This design was run with modified .lib files in place of the original ASAP7 PDK's. Gate delays, capacitances and power were changed (see the excerpt below), so these are not the results of the original ASAP7. The PDK's .lef, .gds and wire RC files are unchanged.

`src/rtl/cmd_ram_param_if.sv`:
```
// cmd_ram_param_if: framed-command bus between the SPI slave and the command RAM
//   din      : {opcode[1:0], payload[DATA_WIDTH-1:0]} from the SPI slave
//   rx_valid : din qualifier, one command per cycle while high
//   dout     : read data back to the SPI slave
//   tx_valid : one-cycle pulse, dout valid while high
//   err      : one-cycle pulse on a protocol violation
interface cmd_ram_param_if #(
    parameter int DATA_WIDTH = 8
);
    logic [DATA_WIDTH+1:0] din;
    logic                  rx_valid;
    logic [DATA_WIDTH-1:0] dout;
    logic                  tx_valid;
    logic                  err;

    modport master (output din, rx_valid, input dout, tx_valid, err);
    modport slave  (input din, rx_valid, output dout, tx_valid, err);
endinterface

```
`src/rtl/cmd_ram_param.sv`:
```
// cmd_ram_param: command-decoded single-port RAM with optional burst auto-increment
//   clk   : system clock, rising edge
//   rst_n : asynchronous active-low reset (memory contents survive reset)
//   bus   : slave side of cmd_ram_param_if (din/rx_valid in, dout/tx_valid/err out)
module cmd_ram_param #(
    parameter int ADDR_WIDTH = 8,
    parameter int DATA_WIDTH = 8,
    parameter int AUTO_INC   = 1
) (
    input  logic               clk,
    input  logic               rst_n,
    cmd_ram_param_if.slave     bus
);
    localparam int DEPTH = 2 ** ADDR_WIDTH;

    if (DATA_WIDTH < ADDR_WIDTH) begin : g_bad_width
        $error("cmd_ram_param: DATA_WIDTH must be >= ADDR_WIDTH");
    end

    typedef enum logic [1:0] {WR_ADDR, WR_DATA, RD_ADDR, RD_DATA} op_e;

    logic [DATA_WIDTH-1:0] mem [DEPTH];
    op_e                   op;
    logic [DATA_WIDTH-1:0] payload;
    logic [ADDR_WIDTH-1:0] step;
    logic [ADDR_WIDTH-1:0] wr_ptr_q, wr_ptr_d, rd_ptr_q, rd_ptr_d;
    logic                  wr_armed_q, wr_armed_d, rd_armed_q, rd_armed_d;
    logic [DATA_WIDTH-1:0] dout_q, dout_d;
    logic                  tx_valid_q, tx_valid_d, err_q, err_d;
    logic                  we;

    assign op      = op_e'(bus.din[DATA_WIDTH+1:DATA_WIDTH]);
    assign payload = bus.din[DATA_WIDTH-1:0];
    // Pointer wrap modulo depth falls out of the ADDR_WIDTH-bit add
    assign step    = (AUTO_INC != 0) ? ADDR_WIDTH'(1) : ADDR_WIDTH'(0);

    always_comb begin
        wr_ptr_d   = wr_ptr_q;
        rd_ptr_d   = rd_ptr_q;
        wr_armed_d = wr_armed_q;
        rd_armed_d = rd_armed_q;
        dout_d     = dout_q;
        tx_valid_d = 1'b0;
        err_d      = 1'b0;
        we         = 1'b0;
        if (bus.rx_valid) begin
            case (op)
                WR_ADDR: begin
                    wr_ptr_d   = payload[ADDR_WIDTH-1:0];
                    wr_armed_d = 1'b1;
                end
                WR_DATA: begin
                    we       = wr_armed_q;
                    wr_ptr_d = wr_armed_q ? wr_ptr_q + step : wr_ptr_q;
                    err_d    = !wr_armed_q;
                end
                RD_ADDR: begin
                    rd_ptr_d   = payload[ADDR_WIDTH-1:0];
                    rd_armed_d = 1'b1;
                end
                RD_DATA: begin
                    // Reads the pre-edge array value, so a same-edge write is not seen
                    dout_d     = rd_armed_q ? mem[rd_ptr_q] : dout_q;
                    rd_ptr_d   = rd_armed_q ? rd_ptr_q + step : rd_ptr_q;
                    tx_valid_d = rd_armed_q;
                    err_d      = !rd_armed_q;
                end
                default: ;
            endcase
        end
    end

    always_ff @(posedge clk or negedge rst_n) begin
        if (!rst_n) begin
            wr_ptr_q   <= '0;
            rd_ptr_q   <= '0;
            wr_armed_q <= 1'b0;
            rd_armed_q <= 1'b0;
            dout_q     <= '0;
            tx_valid_q <= 1'b0;
            err_q      <= 1'b0;
        end else begin
            wr_ptr_q   <= wr_ptr_d;
            rd_ptr_q   <= rd_ptr_d;
            wr_armed_q <= wr_armed_d;
            rd_armed_q <= rd_armed_d;
            dout_q     <= dout_d;
            tx_valid_q <= tx_valid_d;
            err_q      <= err_d;
        end
    end

    // No reset on the array: contents are retained across reset
    always_ff @(posedge clk) begin
        if (we) mem[wr_ptr_q] <= payload;
    end

    assign bus.dout     = dout_q;
    assign bus.tx_valid = tx_valid_q;
    assign bus.err      = err_q;
endmodule

```
`src/flat_wrapper.sv`:
```
// flat-port wrapper written by rule: the top's interface ports become plain ports
module cmd_ram_param_flat 
#(
    parameter int ADDR_WIDTH = 8,
    parameter int DATA_WIDTH = 8,
    parameter int AUTO_INC   = 1
)
  (clk, rst_n, bus_din, bus_rx_valid, bus_dout, bus_tx_valid, bus_err);
  cmd_ram_param_if #(.DATA_WIDTH(DATA_WIDTH)) bus_i ();
  input  logic clk;
  input  logic rst_n;
  input wire logic [$bits(bus_i.din)-1:0] bus_din;
  input wire logic [$bits(bus_i.rx_valid)-1:0] bus_rx_valid;
  output wire logic [$bits(bus_i.dout)-1:0] bus_dout;
  output wire logic [$bits(bus_i.tx_valid)-1:0] bus_tx_valid;
  output wire logic [$bits(bus_i.err)-1:0] bus_err;
  assign bus_i.din = bus_din;
  assign bus_i.rx_valid = bus_rx_valid;
  assign bus_dout = bus_i.dout;
  assign bus_tx_valid = bus_i.tx_valid;
  assign bus_err = bus_i.err;
  cmd_ram_param #(.ADDR_WIDTH(ADDR_WIDTH), .DATA_WIDTH(DATA_WIDTH), .AUTO_INC(AUTO_INC)) u_core (.clk(clk), .rst_n(rst_n), .bus(bus_i));
endmodule
```
`config.mk`:
```
export PLATFORM = asap7
export DESIGN_NAME = cmd_ram_param_flat
export DESIGN_NICKNAME = d
export VERILOG_FILES = /design/src/rtl/cmd_ram_param_if.sv /design/src/rtl/cmd_ram_param.sv /design/src/flat_wrapper.sv
export SDC_FILE = /design/constraint.sdc
export NUM_CORES = 2
export LEC_CHECK = 0
export BC_NLDM_LIB_FILES = /design/modified/asap7sc7p5t_AO_RVT_FF_nldm_211120.lib /design/modified/asap7sc7p5t_INVBUF_RVT_FF_nldm_220122.lib /design/modified/asap7sc7p5t_OA_RVT_FF_nldm_211120.lib /design/modified/asap7sc7p5t_SIMPLE_RVT_FF_nldm_211120.lib /design/modified/asap7sc7p5t_SEQ_RVT_FF_nldm_220123.lib
export BUFFER_PORTS_ARGS = -buffer_cell BUFx2_ASAP7_75t_R
export CORE_MARGIN = 2.5
export CORE_UTILIZATION = 63
export CORNER = BC
export CTS_CLUSTER_SIZE = 14
export DETAILED_ROUTE_END_ITERATION = 6
export PLACE_DENSITY_LB_ADDON = 0.15
export SETUP_SLACK_MARGIN = 30.0
export SLEW_MARGIN = 20
export SYNTH_ARGS = -nofsm -noshare
export SYNTH_HDL_FRONTEND = slang
export SYNTH_SLANG_ARGS = --single-unit
```
`constraint.sdc`:
```
# times in ps, capacitances in fF
create_clock -name clk -period 810 [get_ports clk]
set_clock_uncertainty 5 [all_clocks]
set_input_delay 162 -clock clk [delete_from_list [all_inputs] [get_ports clk]]
set_output_delay 162 -clock clk [all_outputs]
set_load 0.5 [all_outputs]
```
`asap7_excerpts/config.mk`:
```
# Excerpt of asap7/config.mk
# The design's config.mk overrides what is set with ?=.
export DONT_USE_CELLS          = *x1p*_ASAP7* *xp*_ASAP7*
export DONT_USE_CELLS          += SDF* ICG*
export PLACE_DENSITY ?= 0.60
export MIN_ROUTING_LAYER       ?= M2
export MIN_CLK_ROUTING_LAYER   ?= M4
export MAX_ROUTING_LAYER       ?= M7
```
`asap7_excerpts/tech.lef`:
```
# Excerpt of asap7/lef/asap7_tech_1x_201209.lef
LAYER M1
  TYPE ROUTING ;
  DIRECTION VERTICAL ;
  PITCH 0.036 ;
  WIDTH 0.018 ;
END M1
LAYER M2
  TYPE ROUTING ;
  DIRECTION HORIZONTAL ;
  WIDTH 0.018 ;
  PITCH 0.045 0.036 ;
END M2
LAYER M3
  TYPE ROUTING ;
  DIRECTION VERTICAL ;
  PITCH 0.036 ;
  WIDTH 0.018 ;
END M3
LAYER M4
  TYPE ROUTING ;
  DIRECTION HORIZONTAL ;
  PITCH 0.048 ;
  WIDTH 0.024 ;
END M4
LAYER M5
  TYPE ROUTING ;
  DIRECTION VERTICAL ;
  PITCH 0.048 ;
  WIDTH 0.024 ;
END M5
LAYER M6
  TYPE ROUTING ;
  DIRECTION HORIZONTAL ;
  PITCH 0.064 ;
  WIDTH 0.032 ;
END M6
LAYER M7
  TYPE ROUTING ;
  DIRECTION VERTICAL ;
  PITCH 0.064 ;
  WIDTH 0.032 ;
  TYPE ROUTING ;
  DIRECTION VERTICAL ;
END M7
# Excerpt of asap7/lef/asap7sc7p5t_28_R_1x_220121a.lef
SITE asap7sc7p5t
  CLASS CORE ;
  SIZE 0.054 BY 0.270 ;
END asap7sc7p5t
```
`asap7_excerpts/setRC.tcl`:
```
# Excerpt of asap7/setRC.tcl
# kohm/um and fF/um, for estimates until the routed wires are extracted.
set_layer_rc -layer M2 -resistance 4.62311E-02 -capacitance 1.84542E-01
set_layer_rc -layer M3 -resistance 3.63251E-02 -capacitance 1.53955E-01
set_layer_rc -layer M4 -resistance 2.03083E-02 -capacitance 1.89434E-01
set_layer_rc -layer M5 -resistance 1.93005E-02 -capacitance 1.71593E-01
set_layer_rc -layer M6 -resistance 1.18619E-02 -capacitance 1.76146E-01
set_layer_rc -layer M7 -resistance 1.25311E-02 -capacitance 1.47030E-01
set_wire_rc -signal -resistance 3.23151E-02 -capacitance 1.73323E-01
set_wire_rc -clock -resistance 5.13971E-02 -capacitance 1.44549E-01
```
`asap7_excerpts/modified/cells.lib`:
```
/* modified .lib (not the original values) */
/* Excerpt of the modified library that the flow read. Cells: for some kinds of gate, the type with
   the most instances after synthesis. It also covers part of the worst setup path after synthesis.
   Delay tables are given for some arcs of that path, cut to the rows and columns near its slews and
   loads. Of an arc's conditions, only those that set its delay on the path are kept. Further tables
   are examples, with their first few index points only. Units and nominal conditions, the same in
   each file, are given once. Everything else is left out. */
/* /design/modified/asap7sc7p5t_AO_RVT_FF_nldm_211120.lib (modified) */
library (asap7sc7p5t_AO_RVT_FF_nldm_211120) {
  delay_model : table_lookup;
  capacitive_load_unit (1,ff);
  leakage_power_unit : "1pW";
  time_unit : "1ps";
  voltage_unit : "1V";
  nom_voltage : 0.77;
  lu_table_template (delay_template_7x7_x1) {
    variable_1 : input_net_transition;
    variable_2 : total_output_net_capacitance;
  }
  cell (AO21x1_ASAP7_75t_R) {
    area : 0.08748;
    leakage_power () {
      value : 68.8927;
    }
    pin (Y) {
      direction : output;
      function : "(A1 * A2) + (B)";
      timing () {
        related_pin : "A1";
        timing_sense : positive_unate;
        timing_type : combinational;
        cell_rise (delay_template_7x7_x1) {
          index_1 ("5, 10, 20");
          index_2 ("0.72, 1.44");
          values ( \
            "21.2885, 25.2158", \
            "22.8043, 26.738", \
            "25.3141, 29.3197" \
          );
        }
      }
    }
    pin (A1) {
      direction : input;
      capacitance : 0.471206;
      rise_capacitance : 0.471206;
      fall_capacitance : 0.464814;
    }
    pin (A2) {
      direction : input;
      capacitance : 0.481971;
      rise_capacitance : 0.481971;
      fall_capacitance : 0.481841;
    }
    pin (B) {
      direction : input;
      capacitance : 0.482192;
      rise_capacitance : 0.476382;
      fall_capacitance : 0.482192;
    }
  }
}
/* /design/modified/asap7sc7p5t_INVBUF_RVT_FF_nldm_220122.lib (modified) */
library (asap7sc7p5t_INVBUF_RVT_FF_nldm_211120) {
  lu_table_template (delay_template_7x7_x1) {
    variable_1 : input_net_transition;
    variable_2 : total_output_net_capacitance;
  }
  cell (BUFx12f_ASAP7_75t_R) {
    area : 0.26244;
    pin (Y) {
      direction : output;
      function : "A";
      timing () {
        related_pin : "A";
        timing_sense : positive_unate;
        timing_type : combinational;
        cell_fall (delay_template_7x7_x1) {
          index_1 ("10, 20");
          index_2 ("5.76, 11.52, 23.04");
          values ( \
            "16.9029, 19.0357, 22.6184", \
            "20.5749, 22.7242, 26.3282" \
          );
        }
      }
    }
    pin (A) {
      direction : input;
      capacitance : 2.18547;
      rise_capacitance : 2.18547;
      fall_capacitance : 2.1814;
    }
  }
  cell (BUFx2_ASAP7_75t_R) {
    area : 0.0729;
    leakage_power () {
      value : 68.7131;
    }
    pin (Y) {
      direction : output;
      function : "A";
    }
    pin (A) {
      direction : input;
      capacitance : 0.484715;
      rise_capacitance : 0.484715;
      fall_capacitance : 0.484433;
    }
  }
  cell (BUFx6f_ASAP7_75t_R) {
    area : 0.1458;
    pin (Y) {
      direction : output;
      function : "A";
      timing () {
        related_pin : "A";
        timing_sense : positive_unate;
        timing_type : combinational;
        cell_fall (delay_template_7x7_x1) {
          index_1 ("5, 10, 20, 40");
          index_2 ("2.88, 5.76, 11.52");
          values ( \
            "14.2278, 16.2175, 19.5611", \
            "16.3054, 18.2806, 21.6489", \
            "20.0575, 22.0633, 25.3699", \
            "25.4427, 27.5598, 31.0197" \
          );
        }
      }
    }
    pin (A) {
      direction : input;
      capacitance : 1.11985;
      rise_capacitance : 1.11985;
      fall_capacitance : 1.11688;
    }
  }
  cell (INVx1_ASAP7_75t_R) {
    area : 0.04374;
    leakage_power () {
      value : 24.7883;
    }
    pin (Y) {
      direction : output;
      function : "!A";
    }
    pin (A) {
      direction : input;
      capacitance : 0.676879;
      rise_capacitance : 0.676841;
      fall_capacitance : 0.676879;
    }
  }
  cell (INVx5_ASAP7_75t_R) {
    area : 0.10206;
    pin (Y) {
      direction : output;
      function : "!A";
      timing () {
        related_pin : "A";
        timing_sense : negative_unate;
        timing_type : combinational;
        cell_rise (delay_template_7x7_x1) {
          index_1 ("10, 20");
          index_2 ("5.76, 11.52, 23.04");
          values ( \
            "13.9272, 19.4663, 30.414", \
            "18.2609, 25.2893, 36.5093" \
          );
        }
      }
    }
    pin (A) {
      direction : input;
      capacitance : 3.19614;
      rise_capacitance : 3.19614;
      fall_capacitance : 3.18991;
    }
  }
}
/* /design/modified/asap7sc7p5t_OA_RVT_FF_nldm_211120.lib (modified) */
library (asap7sc7p5t_OA_RVT_FF_nldm_211120) {
  lu_table_template (delay_template_7x7_x1) {
    variable_1 : input_net_transition;
    variable_2 : total_output_net_capacitance;
  }
  power_lut_template (power_template_7x7_x1) {
    variable_1 : input_transition_time;
    variable_2 : total_output_net_capacitance;
  }
  cell (OA21x2_ASAP7_75t_R) {
    area : 0.10206;
    leakage_power () {
      value : 111.289;
    }
    pin (Y) {
      direction : output;
      function : "(A1 * B) + (A2 * B)";
      timing () {
        related_pin : "B";
        timing_sense : positive_unate;
        timing_type : combinational;
        when : "(A1 * !A2)";
        cell_rise (delay_template_7x7_x1) {
          index_1 ("5, 10, 20, 40");
          index_2 ("1.44, 2.88, 5.76");
          values ( \
            "16.7072, 19.3346, 23.8447", \
            "17.6529, 20.2786, 24.789", \
            "19.4995, 22.1216, 26.6356", \
            "22.3644, 25.0549, 29.6361" \
          );
        }
      }
      internal_power () {
        related_pin : "B";
        when : "(!A1 * A2)";
        rise_power (power_template_7x7_x1) {
          index_1 ("5, 10, 20");
          index_2 ("1.44, 2.88");
          values ( \
            "0.170247, 0.178126", \
            "0.165621, 0.172977", \
            "0.161892, 0.167155" \
          );
        }
      }
    }
    pin (A1) {
      direction : input;
      capacitance : 0.643091;
      rise_capacitance : 0.634525;
      fall_capacitance : 0.643091;
    }
    pin (A2) {
      direction : input;
      capacitance : 0.67443;
      rise_capacitance : 0.67443;
      fall_capacitance : 0.674358;
    }
    pin (B) {
      direction : input;
      capacitance : 0.661774;
      rise_capacitance : 0.661774;
      fall_capacitance : 0.654422;
    }
  }
}
/* /design/modified/asap7sc7p5t_SIMPLE_RVT_FF_nldm_211120.lib (modified) */
library (asap7sc7p5t_SIMPLE_RVT_FF_nldm_250407) {
  lu_table_template (delay_template_7x7) {
    variable_1 : input_net_transition;
    variable_2 : total_output_net_capacitance;
  }
  power_lut_template (power_template_7x7) {
    variable_1 : input_transition_time;
    variable_2 : total_output_net_capacitance;
  }
  cell (AND3x1_ASAP7_75t_R) {
    area : 0.08748;
    cell_leakage_power : 62.5478;
    leakage_power () {
      value : 62.5478;
    }
    pin (Y) {
      direction : output;
      function : "(A * B * C)";
      timing () {
        related_pin : "A";
        timing_sense : positive_unate;
        timing_type : combinational;
        cell_rise (delay_template_7x7) {
          index_1 ("5, 10");
          index_2 ("0.72, 1.44");
          values ( \
            "16.9965, 19.7588", \
            "18.3515, 21.0985" \
          );
        }
      }
    }
    pin (A) {
      direction : input;
      capacitance : 0.77092;
      rise_capacitance : 0.769858;
      fall_capacitance : 0.77092;
    }
    pin (B) {
      direction : input;
      capacitance : 0.722687;
      rise_capacitance : 0.722687;
      fall_capacitance : 0.709506;
    }
    pin (C) {
      direction : input;
      capacitance : 0.761592;
      rise_capacitance : 0.761592;
      fall_capacitance : 0.747504;
    }
  }
  cell (NAND2x1_ASAP7_75t_R) {
    area : 0.08748;
    cell_leakage_power : 72.2926;
    leakage_power () {
      value : 72.2926;
    }
    pin (Y) {
      direction : output;
      function : "(!A) + (!B)";
      internal_power () {
        related_pin : "B";
        rise_power (power_template_7x7) {
          index_1 ("5, 10");
          index_2 ("0.72, 1.44, 2.88");
          values ( \
            "0.266762, 0.291657, 0.314435", \
            "0.243302, 0.264902, 0.290024" \
          );
        }
      }
    }
    pin (A) {
      direction : input;
      capacitance : 1.17609;
      rise_capacitance : 1.17609;
      fall_capacitance : 1.13939;
    }
    pin (B) {
      direction : input;
      capacitance : 1.1778;
      rise_capacitance : 1.17604;
      fall_capacitance : 1.1778;
    }
  }
  cell (NAND2x2_ASAP7_75t_R) {
    area : 0.1458;
    pin (Y) {
      direction : output;
      function : "(!A) + (!B)";
      timing () {
        related_pin : "A";
        timing_sense : negative_unate;
        timing_type : combinational;
        cell_fall (delay_template_7x7) {
          index_1 ("10, 20");
          index_2 ("1.44, 2.88, 5.76");
          values ( \
            "8.15476, 10.2781, 14.0619", \
            "9.51933, 11.9709, 16.2798" \
          );
        }
      }
    }
    pin (A) {
      direction : input;
      capacitance : 2.28801;
      rise_capacitance : 2.28801;
      fall_capacitance : 2.21945;
    }
    pin (B) {
      direction : input;
      capacitance : 2.42172;
      rise_capacitance : 2.41757;
      fall_capacitance : 2.42172;
    }
  }
  cell (NOR2x1_ASAP7_75t_R) {
    area : 0.08748;
    cell_leakage_power : 30.7348;
    leakage_power () {
      value : 30.7348;
    }
    pin (Y) {
      direction : output;
      function : "(!A * !B)";
      timing () {
        related_pin : "A";
        timing_sense : negative_unate;
        timing_type : combinational;
        cell_rise (delay_template_7x7) {
          index_1 ("5, 10, 20");
          index_2 ("0.72, 1.44");
          values ( \
            "9.74749, 12.4614", \
            "11.4984, 14.2988", \
            "13.754, 17.093" \
          );
        }
      }
    }
    pin (A) {
      direction : input;
      capacitance : 1.1657;
      rise_capacitance : 1.12644;
      fall_capacitance : 1.1657;
    }
    pin (B) {
      direction : input;
      capacitance : 1.18148;
      rise_capacitance : 1.18148;
      fall_capacitance : 1.17939;
    }
  }
  cell (OR2x2_ASAP7_75t_R) {
    area : 0.08748;
    cell_leakage_power : 87.5752;
    leakage_power () {
      value : 87.5752;
    }
    pin (Y) {
      direction : output;
      function : "(A) + (B)";
    }
    pin (A) {
      direction : input;
      capacitance : 0.505225;
      rise_capacitance : 0.49413;
      fall_capacitance : 0.505225;
    }
    pin (B) {
      direction : input;
      capacitance : 0.503397;
      rise_capacitance : 0.503397;
      fall_capacitance : 0.502894;
    }
  }
  cell (OR3x1_ASAP7_75t_R) {
    area : 0.08748;
    pin (Y) {
      direction : output;
      function : "(A) + (B) + (C)";
      timing () {
        related_pin : "C";
        timing_sense : positive_unate;
        timing_type : combinational;
        cell_fall (delay_template_7x7) {
          index_1 ("5, 10");
          index_2 ("1.44, 2.88");
          values ( \
            "30.5718, 36.4071", \
            "31.7821, 37.6158" \
          );
        }
      }
    }
    pin (A) {
      direction : input;
      capacitance : 0.575252;
      rise_capacitance : 0.575252;
      fall_capacitance : 0.574171;
    }
    pin (B) {
      direction : input;
      capacitance : 0.539605;
      rise_capacitance : 0.529285;
      fall_capacitance : 0.539605;
    }
    pin (C) {
      direction : input;
      capacitance : 0.568716;
      rise_capacitance : 0.557183;
      fall_capacitance : 0.568716;
    }
  }
  cell (TIEHIx1_ASAP7_75t_R) {
    area : 0.04374;
    cell_leakage_power : 0.743768;
    leakage_power () {
      value : 0.743768;
    }
    pin (H) {
      direction : output;
      function : "1";
    }
  }
}
/* /design/modified/asap7sc7p5t_SEQ_RVT_FF_nldm_220123.lib (modified) */
library (asap7sc7p5t_SEQ_RVT_FF_nldm_220123) {
  lu_table_template (delay_template_7x7) {
    variable_1 : input_net_transition;
    variable_2 : total_output_net_capacitance;
  }
  power_lut_template (passive_power_template_7x1) {
    variable_1 : input_transition_time;
  }
  cell (DFFHQNx1_ASAP7_75t_R) {
    area : 0.2916;
    leakage_power () {
      value : 96.4467;
    }
    pin (QN) {
      direction : output;
      function : "IQN";
      timing () {
        related_pin : "CLK";
        timing_sense : non_unate;
        timing_type : rising_edge;
        cell_rise (delay_template_7x7) {
          index_1 ("5, 10");
          index_2 ("0.72, 1.44");
          values ( \
            "54.0078, 59.3379", \
            "56.5245, 61.7909" \
          );
        }
      }
    }
    pin (CLK) {
      direction : input;
      capacitance : 0.495909;
      rise_capacitance : 0.491577;
      fall_capacitance : 0.495909;
      internal_power () {
        when : "(!D * !QN)";
        fall_power (passive_power_template_7x1) {
          index_1 ("5, 10");
          values ( \
            "0.525555, 0.521313" \
          );
        }
      }
    }
    pin (D) {
      direction : input;
      capacitance : 0.590282;
      rise_capacitance : 0.590282;
      fall_capacitance : 0.588293;
    }
    ff (IQN,IQNN) {
      clocked_on : "CLK";
      next_state : "!D";
    }
  }
}
```
The following results are with the modified .lib, not the original.
### Use of the excerpt's cells after synthesis

Cells by type
* NAND2x1: number 2324, area 203.304 um^2
* DFFHQNx1: number 2048, area 597.197 um^2
* OA21x2: number 1525, area 155.642 um^2
* AO21x1: number 888, area 77.682 um^2
* BUFx2: number 841, area 61.309 um^2
* INVx1: number 673, area 29.437 um^2
* AND3x1: number 362, area 31.668 um^2
* OR2x2: number 185, area 16.184 um^2
* NOR2x1: number 134, area 11.722 um^2
* BUFx6f: number 58, area 8.456 um^2
* OR3x1: number 31, area 2.712 um^2
* BUFx12f: number 26, area 6.823 um^2
* NAND2x2: number 1, area 0.146 um^2
* INVx5: number 1, area 0.102 um^2
* TIEHIx1: number 1, area 0.044 um^2
* types not in the excerpt (23): number 2052, area 258.824 um^2
* total: number 11150, area 1461.251 um^2

### Worst setup path after synthesis, arc by arc

OpenSTA, ideal clock, no wires.

* path kind: input port to flip-flop
* input arrival: 162.0 ps

Arc by arc
* BUFx6f: timing arc A->Y, edges fall->fall, input transition 0.0 ps, load capacitance 7.73 fF, arc delay 15.3 ps, output arrival 177.3 ps
* INVx5: timing arc A->Y, edges fall->rise, input transition 12.1 ps, load capacitance 5.81 fF, arc delay 14.9 ps, output arrival 192.2 ps
* NAND2x2: timing arc A->Y, edges rise->fall, input transition 18.2 ps, load capacitance 1.05 fF, arc delay 8.6 ps, output arrival 200.8 ps
* OR3x1: timing arc C->Y, edges fall->fall, input transition 8.8 ps, load capacitance 1.61 fF, arc delay 32.2 ps, output arrival 233.0 ps
* BUFx6f: timing arc A->Y, edges fall->fall, input transition 18.9 ps, load capacitance 6.08 fF, arc delay 21.8 ps, output arrival 254.8 ps
* OR5x1: timing arc E->Y, edges fall->fall, input transition 10.8 ps, load capacitance 4.15 fF, arc delay 61.0 ps, output arrival 315.8 ps
* BUFx6f: timing arc A->Y, edges fall->fall, input transition 39.9 ps, load capacitance 5.05 fF, arc delay 27.0 ps, output arrival 342.9 ps
* OR2x2: timing arc A->Y, edges fall->fall, input transition 10.9 ps, load capacitance 1.12 fF, arc delay 23.9 ps, output arrival 366.8 ps
* BUFx6f: timing arc A->Y, edges fall->fall, input transition 11.1 ps, load capacitance 9.25 fF, arc delay 20.7 ps, output arrival 387.5 ps
* BUFx12f: timing arc A->Y, edges fall->fall, input transition 13.8 ps, load capacitance 7.75 fF, arc delay 19.0 ps, output arrival 406.5 ps
* NAND2x1: timing arc B->Y, edges fall->rise, input transition 9.3 ps, load capacitance 0.66 fF, arc delay 9.3 ps, output arrival 415.9 ps
* OA21x2: timing arc B->Y, edges rise->rise, input transition 19.7 ps, load capacitance 0.59 fF, arc delay 17.9 ps, output arrival 433.8 ps

* arrival time: 433.8 ps
* data required time: 780.9 ps
* path slack: 347.1 ps

The following results are with the modified .lib, not the original.
==> flow_summary.toml <==
[outcome]
run_status = "completed"

[timing]
fin_tns_setup_ps = 0
max_clock_freq_mhz = 1397
rsz_0062_raised_after_global_routing = "false"
fin_crit_period_ps = 715.6
slew_headroom_pct = 1.708
timing_worst_slew_pin_value_ps = 314.5
report.final.slew_viol_count = 0
hold_viol = 0
setup_viol = 0
finalCritPeriodShare_pct = 88.34

[final_layout]
relative_area_change_from_synthesis_to_final_layout_pct = 1.448
antennaDiodeCount = 0
finish.utilization_pct = 64.47
drive_above_1_share_pct = 30.39
most_common_cell_after_layout_fill_and_taps_aside = "NAND2x1_ASAP7_75t_R"
layout.cells.most_common_list = "2323 x NAND2x1_ASAP7_75t_R, 2048 x DFFHQNx1_ASAP7_75t_R, 1525 x OA21x2_ASAP7_75t_R"
fin_nets = 10410
final.fill_count = 11310

[global_routing]
first_pass_grt_wire_length_um = 50360
globalRouteOverflowTotal = 0
maximum_number_of_pins_on_one_net_before_global_route_repair = 128
first_global_vias = 84490
grtUsageTotal_pct = 13.92

[placed_design]
globalplace.congestion = 0.5802
portBuffers = 22
place.detailed.hpwl_um = 20510

[synth]
syn_avg_cell_area_um2 = 0.1311
yosys_register_bits = 2076
seq_area_frac_synth_pct = 41.60
yosys-top-cells-area = "DFFHQNx1_ASAP7_75t_R 41%, NAND2x1_ASAP7_75t_R 14%, OA21x2_ASAP7_75t_R 11%"
post-synth-top-area-cell = "DFFHQNx1_ASAP7_75t_R"
dominant_combinational_cell_family_by_area_after_synthesis = "compound AO/OA/AOI/OAI gates"
postSynthCellCount = 11150
mappedNetlistArea_mm2 = 0.001461
synth_adder_area_share_pct = 0
synthXorXnorAreaFrac_pct = 0
synth_compound_area_share_pct = 28.96
area_fraction_in_and_or_nand_and_nor_cells_after_synthesis_pct = 20.96
count_of_cell_types_in_the_netlist = 38
synth_top_area_share_pct = 40.87
synth_warnings = 1

[setup_path]
timing.rr.start = "u_core.rd_ptr_q[0]"
critical_path.reg2reg.endpoint = "u_core.bus.dout[3]"
worst-endpoint-arrival_ps = 814
timing.setup.critical_path_class = "reg2reg"
reg2regPathDepth = 12
critPathRequiredTime_ps = 908
crit_path_top_delay_cell = "DFFASRHQNx1_ASAP7_75t_R"
worst-r2r-setup-slack_ps = 94
worst_setup_path_end_kind = "flip-flop"
crit_chain = "BUFx6f > INVx13 > BUFx16f > BUFx16f > BUFx6f > BUFx3 > NAND2x1 > AO33x2 > OA33x2 > AOI21x1 > AOI221x1 > OA211x2"
start_kind = "flip-flop"
crit_path_max_incr_delay_ps = 95
critPathMaxFanout = 73

[power_and_ir_drop]
power_per_cell_area_mw_per_mm2 = 6144
peakVddDrop_mv = 3.834
leakage_nw = 861.9

[clocking]
numCtsBuffers = 166
cts-root-to-sink-buffers = 3
postCtsSetupRepairBufs = 0
cts-root-buf = "BUFx16f_ASAP7_75t_R"
clock_sinks = 2076
tritoncts = "done"
ctsHoldBuffers = 0
worstSkewPairLatency_ps = 117
clk_pin_slew_worst_paths_ps = 14
postCtsResizedCells = 0
htree_levels = 4

[drt]
dr.first_iter.drc_count = 2714
detailed_route_via_count = 98650
routed_wire_length_um = 34270
antenna_violating_nets_post_route = 0
drc = 0
wire_per_inst_um = 3.156
viasPerCell = 9.084
first_pass_iters = 5

[floorplan]
dieArea_mm2 = 0.002826
initial_core_util_pct = 63.55
die_height_um = 53.16
die_width_um = 53.16
placement_rows = 177
io_pins = 23
floorplan.core_area_mm2 = 0.002299

[job]
timing.max_cap.violations = 0

[hold_path]
timing.hold.worst.class = "in2async"
## logic make-up (layout without fill, tap and decap cells)
group / after synthesis / in the layout
AO/OA/AOI/OAI: 3801 / 3801
AND/OR/NAND/NOR: 3476 / 3476
flip-flops: 2076 / 2076
buffers and inverters: 1796 / 1036
other: 1 / 28
## layer usage
metal / vias to the layer above / wire length, µm / global-route usage [%]
M1: 36020 / - / -
M2: 55390 / 12530 / 33.80
M3: 6711 / 16480 / 27.90
M4: 501 / 4504 / 3.883
M5: 24 / 713 / 2.166
M6: 0 / 38 / 0.06872
M7: - / 0 / 0
## worst max-delay path, delay by kind of cell, from the launching register on
kind | cells | cell delay (ps)
AND/OR/NAND/NOR | 1 | 11
buffers and inverters | 6 | 241
AO/OA/AOI/OAI | 5 | 211
flip-flops | 1 | 95
## worst max-delay path by stage
stage	to	cells after the start	slack [ps]	start
after CTS	u_core.bus.dout[2]	10	169	u_core.rd_ptr_q[0]
after global routing	u_core.bus.dout[6]	12	93	u_core.rd_ptr_q[0]
after detailed placement	u_core.bus.dout[4]	9	207	u_core.rd_ptr_q[0]
after floorplan	u_core.mem[220][5]	12	347	bus_din[9]
after global placement	u_core.bus.dout[4]	9	208	u_core.rd_ptr_q[0]
final	u_core.bus.dout[3]	12	94	u_core.rd_ptr_q[0]
## registers in the layout, indices dropped and copies added, names as in the netlist
register,cells
u_core.bus.dout,8
u_core.wr_ptr_q,8
u_core.bus.err,1
u_core.mem,2048
u_core.bus.tx_valid,1
u_core.rd_ptr_q,8
u_core.wr_armed_q,1
u_core.rd_armed_q,1
## power by group
part,switching [mW],total [mW],leakage (nW),internal (mW)
logic,1.35,2.15,618,0.800
clock network,1.40,3.85,63.8,2.46
registers,0.124,3.11,180,2.98
## stage by stage
stage	power, mW	setup slack [ps]	cells	area [µm²]	hold WS, ps
after global routing	9.294	93.44	10860	1482	53.14
after CTS	9.048	169.2	10850	1479	41.46
after detailed placement	5.278	206.9	10660	1400	58.45
after floorplan	4.938	347.1	11180	1462	57.42
after global placement	5.270	208.2	10660	1400	58.59
final	9.108	94.42	10860	1482	57.37
## synthesized netlist by cell type, drive strengths merged
library cell  instances
AND5                  1
AOI221               24
AOI211              142
DFFASRHQN            28
OA221               112
AO22                  9
DFFHQN             2048
AND4                133
TIEHI                 1
AOI21                20
OAI21               305
NOR2                134
NAND2              2325
OR5                   3
AND2                298
AND3                362
AO21                888
OR2                 185
OA33                 16
AO221                96
INV                 677
AO33                 38
OA211               622
OR4                   4
BUF                1119
OA21               1525
OR3                  31
AO32                  4
## cell type report
class | count | area [µm²] | area share, %
clock buffer | 182 | 76.57 | 5.166
tie | 28 | 1.225 | 0.08262
tap | 443 | 12.92 | 0.8714
sequential | 2076 | 607.8 | 41.00
multi-input combinational | 7277 | 729.9 | 49.23
inverter | 677 | 30.08 | 2.029
timing repair buffer | 169 | 21.14 | 1.426
clock inverter | 8 | 2.799 | 0.1888
Power figures use the tool's default switching activity.
